File: config.mk
export PLATFORM = ihp-sg13g2
export DESIGN_NAME = eem16_proj2
export DESIGN_NICKNAME = d
export VERILOG_FILES = /design/src/rtl/eem16_proj2_pkg.sv /design/src/rtl/eem16_proj2_seg7_rom.sv /design/src/rtl/eem16_proj2.sv
export SDC_FILE = /design/constraint.sdc
export NUM_CORES = 1
export LEC_CHECK = 0
export BUFFER_PORTS_ARGS = -buffer_cell sg13g2_buf_2
export CORE_AREA = 20 20 83 86
export CTS_CLUSTER_SIZE = 8
export DETAILED_ROUTE_END_ITERATION = 7
export DIE_AREA = 0 0 103 106
export GPL_TIMING_DRIVEN = 0
export SLEW_MARGIN = 20
export SYNTH_ARGS = -nofsm -noshare
export SYNTH_HDL_FRONTEND = slang
export SYNTH_SLANG_ARGS = --single-unit
File: constraint.sdc
create_clock -name clk -period 0.8 [get_ports clk]
set_input_delay 0.16 -clock clk [delete_from_list [all_inputs] [get_ports clk]]
set_output_delay 0.16 -clock clk [all_outputs]
set_load 0.01 [all_outputs]
File: src/rtl/eem16_proj2_pkg.sv
// eem16_proj2_pkg
// Shared definitions for the registered BCD-to-seven-segment decoder.
// - seg_t: 7-bit abcdefg segment vector, bit 6 = a ... bit 0 = g, 1 = lit.
// - SEG_0..SEG_9: decimal glyphs.
// - SEG_A..SEG_F: hex glyphs, only used when EEM16_PROJ2_HEX_EN is defined.
// - SEG_BLANK: all segments off.
package eem16_proj2_pkg;

    typedef logic [6:0] seg_t;

    localparam seg_t SEG_0     = 7'b1111110;
    localparam seg_t SEG_1     = 7'b0110000;
    localparam seg_t SEG_2     = 7'b1101101;
    localparam seg_t SEG_3     = 7'b1111001;
    localparam seg_t SEG_4     = 7'b0110011;
    localparam seg_t SEG_5     = 7'b1011011;
    localparam seg_t SEG_6     = 7'b1011111;  // six drawn with top tail
    localparam seg_t SEG_7     = 7'b1110000;
    localparam seg_t SEG_8     = 7'b1111111;
    localparam seg_t SEG_9     = 7'b1111011;  // nine drawn with bottom tail
    localparam seg_t SEG_A     = 7'b1110111;
    localparam seg_t SEG_B     = 7'b0011111;  // lower-case b
    localparam seg_t SEG_C     = 7'b1001110;
    localparam seg_t SEG_D     = 7'b0111101;  // lower-case d
    localparam seg_t SEG_E     = 7'b1001111;
    localparam seg_t SEG_F     = 7'b1000111;
    localparam seg_t SEG_BLANK = 7'b0000000;

endpackage

File: src/rtl/eem16_proj2_seg7_rom.sv
// seg7_rom
// Combinational 4-bit code to abcdefg pattern lookup.
// Ports:
//   code    in  4  digit code 0..15
//   pattern out 7  abcdefg pattern (bit 6 = a)
// Configuration macro: EEM16_PROJ2_HEX_EN
//   defined   -> codes 10..15 show hex glyphs A b C d E F
//   undefined -> codes 10..15 are blanked
module seg7_rom
    import eem16_proj2_pkg::*;
(
    input  logic [3:0] code,
    output seg_t       pattern
);

    always_comb begin
        pattern = SEG_BLANK;
        case (code)
            4'd0:    pattern = SEG_0;
            4'd1:    pattern = SEG_1;
            4'd2:    pattern = SEG_2;
            4'd3:    pattern = SEG_3;
            4'd4:    pattern = SEG_4;
            4'd5:    pattern = SEG_5;
            4'd6:    pattern = SEG_6;
            4'd7:    pattern = SEG_7;
            4'd8:    pattern = SEG_8;
            4'd9:    pattern = SEG_9;
`ifdef EEM16_PROJ2_HEX_EN
            4'd10:   pattern = SEG_A;
            4'd11:   pattern = SEG_B;
            4'd12:   pattern = SEG_C;
            4'd13:   pattern = SEG_D;
            4'd14:   pattern = SEG_E;
            4'd15:   pattern = SEG_F;
`endif
            default: pattern = SEG_BLANK;
        endcase
    end

endmodule

File: src/rtl/eem16_proj2.sv
// eem16_proj2
// Registered BCD-to-seven-segment decoder for one display digit. The digit
// {x3,x2,x1,x0} is sampled every rising edge and its pattern appears on a..g
// right after that edge (1-cycle latency). All outputs come straight from
// flip-flops so input glitches between edges never reach the pins.
// Ports:
//   clk      in  1  rising-edge clock
//   rst_n    in  1  asynchronous active-low reset, blanks a..g at once
//   x3..x0   in  1  BCD digit, x3 = MSB
//   a..g     out 1  active-high segment drives (a top ... g middle)
// Configuration macro: EEM16_PROJ2_HEX_EN (hex glyphs for codes 10..15,
// handled inside seg7_rom; default build blanks them).
module eem16_proj2
    import eem16_proj2_pkg::*;
(
    input  logic clk,
    input  logic rst_n,
    input  logic x3,
    input  logic x2,
    input  logic x1,
    input  logic x0,
    output logic a,
    output logic b,
    output logic c,
    output logic d,
    output logic e,
    output logic f,
    output logic g
);

    seg_t seg_next;
    seg_t seg_reg;

    seg7_rom u_rom (
        .code    ({x3, x2, x1, x0}),
        .pattern (seg_next)
    );

    always_ff @(posedge clk or negedge rst_n) begin
        if (!rst_n) begin
            seg_reg <= SEG_BLANK;
        end else begin
            seg_reg <= seg_next;
        end
    end

    assign {a, b, c, d, e, f, g} = seg_reg;

endmodule

# After elaboration in Yosys (flattened, before gate mapping)
# Memory sizes are Yosys's and may differ from the RTL's. A register that Yosys moved wholly into a read port is not among the register bits.
# Cells that the tools add are included.
[totals] ff_bits=0 romBits=112 input_bits=6 word_cells=2 mem_count=1
[classes] reduce_logical=1
[mem_list] name="(no name shown)" depth=16 width=7 rd=1 rd_ports_with_merged_regs=1 wr=0 line="eem16_proj2_seg7_rom.sv:18" text="case (code)"
[ops] op="1-bit zero test" n=1

# Logic depth before layout (Yosys ltp)
[logic_depth] depth_word=1 ltp_mapped=3

# By module
# A second synthesis with hierarchy kept.
[hier_totals] cells_unflattened=32 area_unflattened_um2=616.8
[by_module_without_submodules] module="eem16_proj2" instances=1 cells_per_inst=7 area_each_um2=342.9 seq_area_each_um2=342.9
[by_module_without_submodules] module="seg7_rom" instances=1 cells_per_inst=25 area_each_um2=273.9 seq_area_each_um2=0.0

# Worst setup path before layout
# OpenSTA, ideal clock, no wires.
[synth_timing] path_type="input to register" start="input port x2" end="register seg_reg[6]" setup_ps=124 arrival_ps=451 required_time_ps=676 setup_slack_ps=225 cell_stages=3 cell_sequence="or2_2 o21ai_1 a21oi_1"
[synth_lines] item="from (decl)" line="eem16_proj2.sv:19" text="input logic x2,"
[synth_lines] item="to (decl)" line="eem16_proj2.sv:32" text="seg_t seg_reg;"

# Worst setup path after layout
[layout_timing] start="register seg_reg[5]" end="output port b"
[layout_lines] item="to (decl)" line="eem16_proj2.sv:23" text="output logic b,"
# No word-level cell between the ends.

==> results.md <==
- Antenna-violating nets left: 0
- Min cycle time layout: 566 ps
- Status: finished clean
- Max stage delay on crit path: 180 ps
- Max Cap Violations: 0
- Root Driver: buf_2
- Max reg flops: 7
- CP Cell Sequence: buf_2
- Crit Path Max Fanout: 1
- PD cells: 1070 nW/µm²
- Antenna violations before repair: 0
- First-pass GRT wire length: 1490 µm
- Highest Clock Rate: 1770 MHz
- Gr ovfl total: 0
- Critical path's slowest cell: dfrbpq_1
- Sw Share: 0.166
- Reg clk slew, reported paths: 50 ps
- CP required: 640 ps
- FF+latch count, synth: 7
- Gate power share: 0.109
- Least-Margin Pin Slew: 117 ps
- Busiest grt layer: Metal2
- Setup crit end kind: primary output
- Final setup violation count: 0
- Syn nets: 35
- Seq pwr share: 0.683
- Initial Utilization: 0.144
- Arr. time, crit path: 410 ps
- N_taps: 0
- GRT Metal3 Usage: 0.0267
- Final Hold Vio Count: 0
- Clk pwr share: 0.208
- Tightest Hold Check Type: in2reg
- TritonCTS buffer count: 3
- Peak supply drop: 0.702 mV
- Share of layout cells above drive strength 1: 0.356
- Leak: 0.196 µW
- Syn. warnings: 1
- Count of cell types in the netlist: 14
- Number of global-route vias before repair: 250
- Hold buffers post-CTS: 0
- CTS tree: done
- Largest family of logic cells by synthesized area: simple AND/OR/NAND/NOR gates
- Resized Gates After CTS: 0
- Xor-xnor portion of the synthesized cell area: 0.0268
- DR WL/cell: 22.3 µm
- Placer Congestion: 0.508
- Core Region: 3770 µm²
- Maximum root-to-sink buffer count: 2
- Post-CTS Setup Inserts: 0
- Bufs and invs on worst path: 1
- Setup Crit Path Kind: reg2out
- Synthesized instance count: 29
- Worst setup SP type: flop
- Simple-Gate Fraction of Synth Area: 0.191
- Row count: 16
- Relative slew slack: 0.953
- Setup_tns: 0 ps
- Sequential share of the synthesized area: 0.632
- Fin. max-slew vios: 0
- # IOs: 13
- Multiplexer share of the synthesized area: 0
- Metal4 usage: 0
- Routed via count: 250
- Post-Syn Area: 543 µm²
- Final Power: 734 µW
- Fin nets: 52
- Die area: 10900 µm²
- Die height: 106 µm
- Final WL: 1000 µm
- Largest net degree at the start of global routing: 9
- Detailed Place HPWL: 847 µm
- DRT iter0 DRCs: 29
- Post-layout util: 0.181
- Vias/cell: 5.56
- I/O Buffers: 12
- # DRC: 0
- NetSw: 122 µW
- Die width: 103 µm
- H-tree depth: 1
- Internal power: 612 µW
- Complex-gate fraction of the synthesized area: 0.130
- Max-fanout violation count: 0
- Diode count: 0
- Hold slack: 196 ps
- DRT Pass-1 Iters: 2
- Mean Syn Cell Area: 18.7 µm²
- CTS Sinks: 7
- Area Growth Syn to Fin: 26.1%
- Metal2 usage: 0.0276
- Period utilization: 0.707
- GRT Total Usage: 0.0136
- RSZ-0062 raised after global routing: no
- Crit path max-delay family: flip-flops
synth_stat cells:
master,instances,area share
a21oi_1,1,0.017
a221oi_1,1,0.027
a22oi_1,1,0.020
and2_1,2,0.033
dfrbpq_1,7,0.63
inv_1,2,0.020
nand2b_1,2,0.033
nand3_1,1,0.017
nor2_1,4,0.054
nor2b_1,1,0.017
nor3_1,1,0.017
o21ai_1,4,0.067
or2_2,1,0.020
xor2_1,1,0.027
worst paths after layout:
kind                       startpoint         end  slack, ps  cells past startpoint
worst max-delay path       seg_reg[5]           b        230                      1
min in group asynchronous       rst_n  seg_reg[0]        240                      1
worst min-delay path               x0  seg_reg[2]        200                      2
max in group asynchronous       rst_n  seg_reg[2]        530                      1
power groups by stage:
stage | combinational [µW] | clock (µW) | sequential [µW]
5_1_grt | 89.1 | 163 | 504
6_report | 79.9 | 153 | 502
4_1_cts | 82.2 | 156 | 502
3_3_place_gp | 79.5 | 0 | 507
2_1_floorplan | 25.3 | 0 | 514
3_5_place_dp | 82.1 | 0 | 507
metal layers:
metal / routed length, µm / vias up
Metal2: 371 / 113
Metal1: - / 135
Metal5: 0 / -
Metal4: 6 / 0
Metal3: 625 / 2
through the flow:
step | setup slack [ps] | std cells | cell area, µm²
detailed placement | 77.5 | 41 | 651
floorplan | 225 | 29 | 543
global placement | 85.6 | 41 | 651
CTS | 224 | 45 | 684
finish | 234 | 45 | 684
global route | 191 | 45 | 684
cell families (layout without fill, tap and decap cells):
logic type	after synthesis	in the layout
buf+inv	2	18
simple gates	12	12
xor+xnor	1	1
compound gates	7	7
flops	7	7
final cells by class:
cell class,count,area [µm²]
clock buffer,3,27.2
inverter,2,10.9
sequential,7,343
fill,274,3090
clock inverter,1,5.44
multi-input combinational,20,189
timing repair buffer,12,109
layout by cell type (no fill, tap or decap):
cell / synthesis / routed
nor3_1: 1 / 1
a221oi_1: 1 / 1
or2_2: 1 / 1
inv_1: 2 / 3
nand2b_1: 2 / 2
and2_1: 2 / 2
nor2_1: 4 / 4
buf_2: 0 / 15
nor2b_1: 1 / 1
nand3_1: 1 / 1
a21oi_1: 1 / 1
a22oi_1: 1 / 1
o21ai_1: 4 / 4
xor2_1: 1 / 1
dfrbpq_1: 7 / 7
Note: power is estimated with default switching activity, not from simulation.
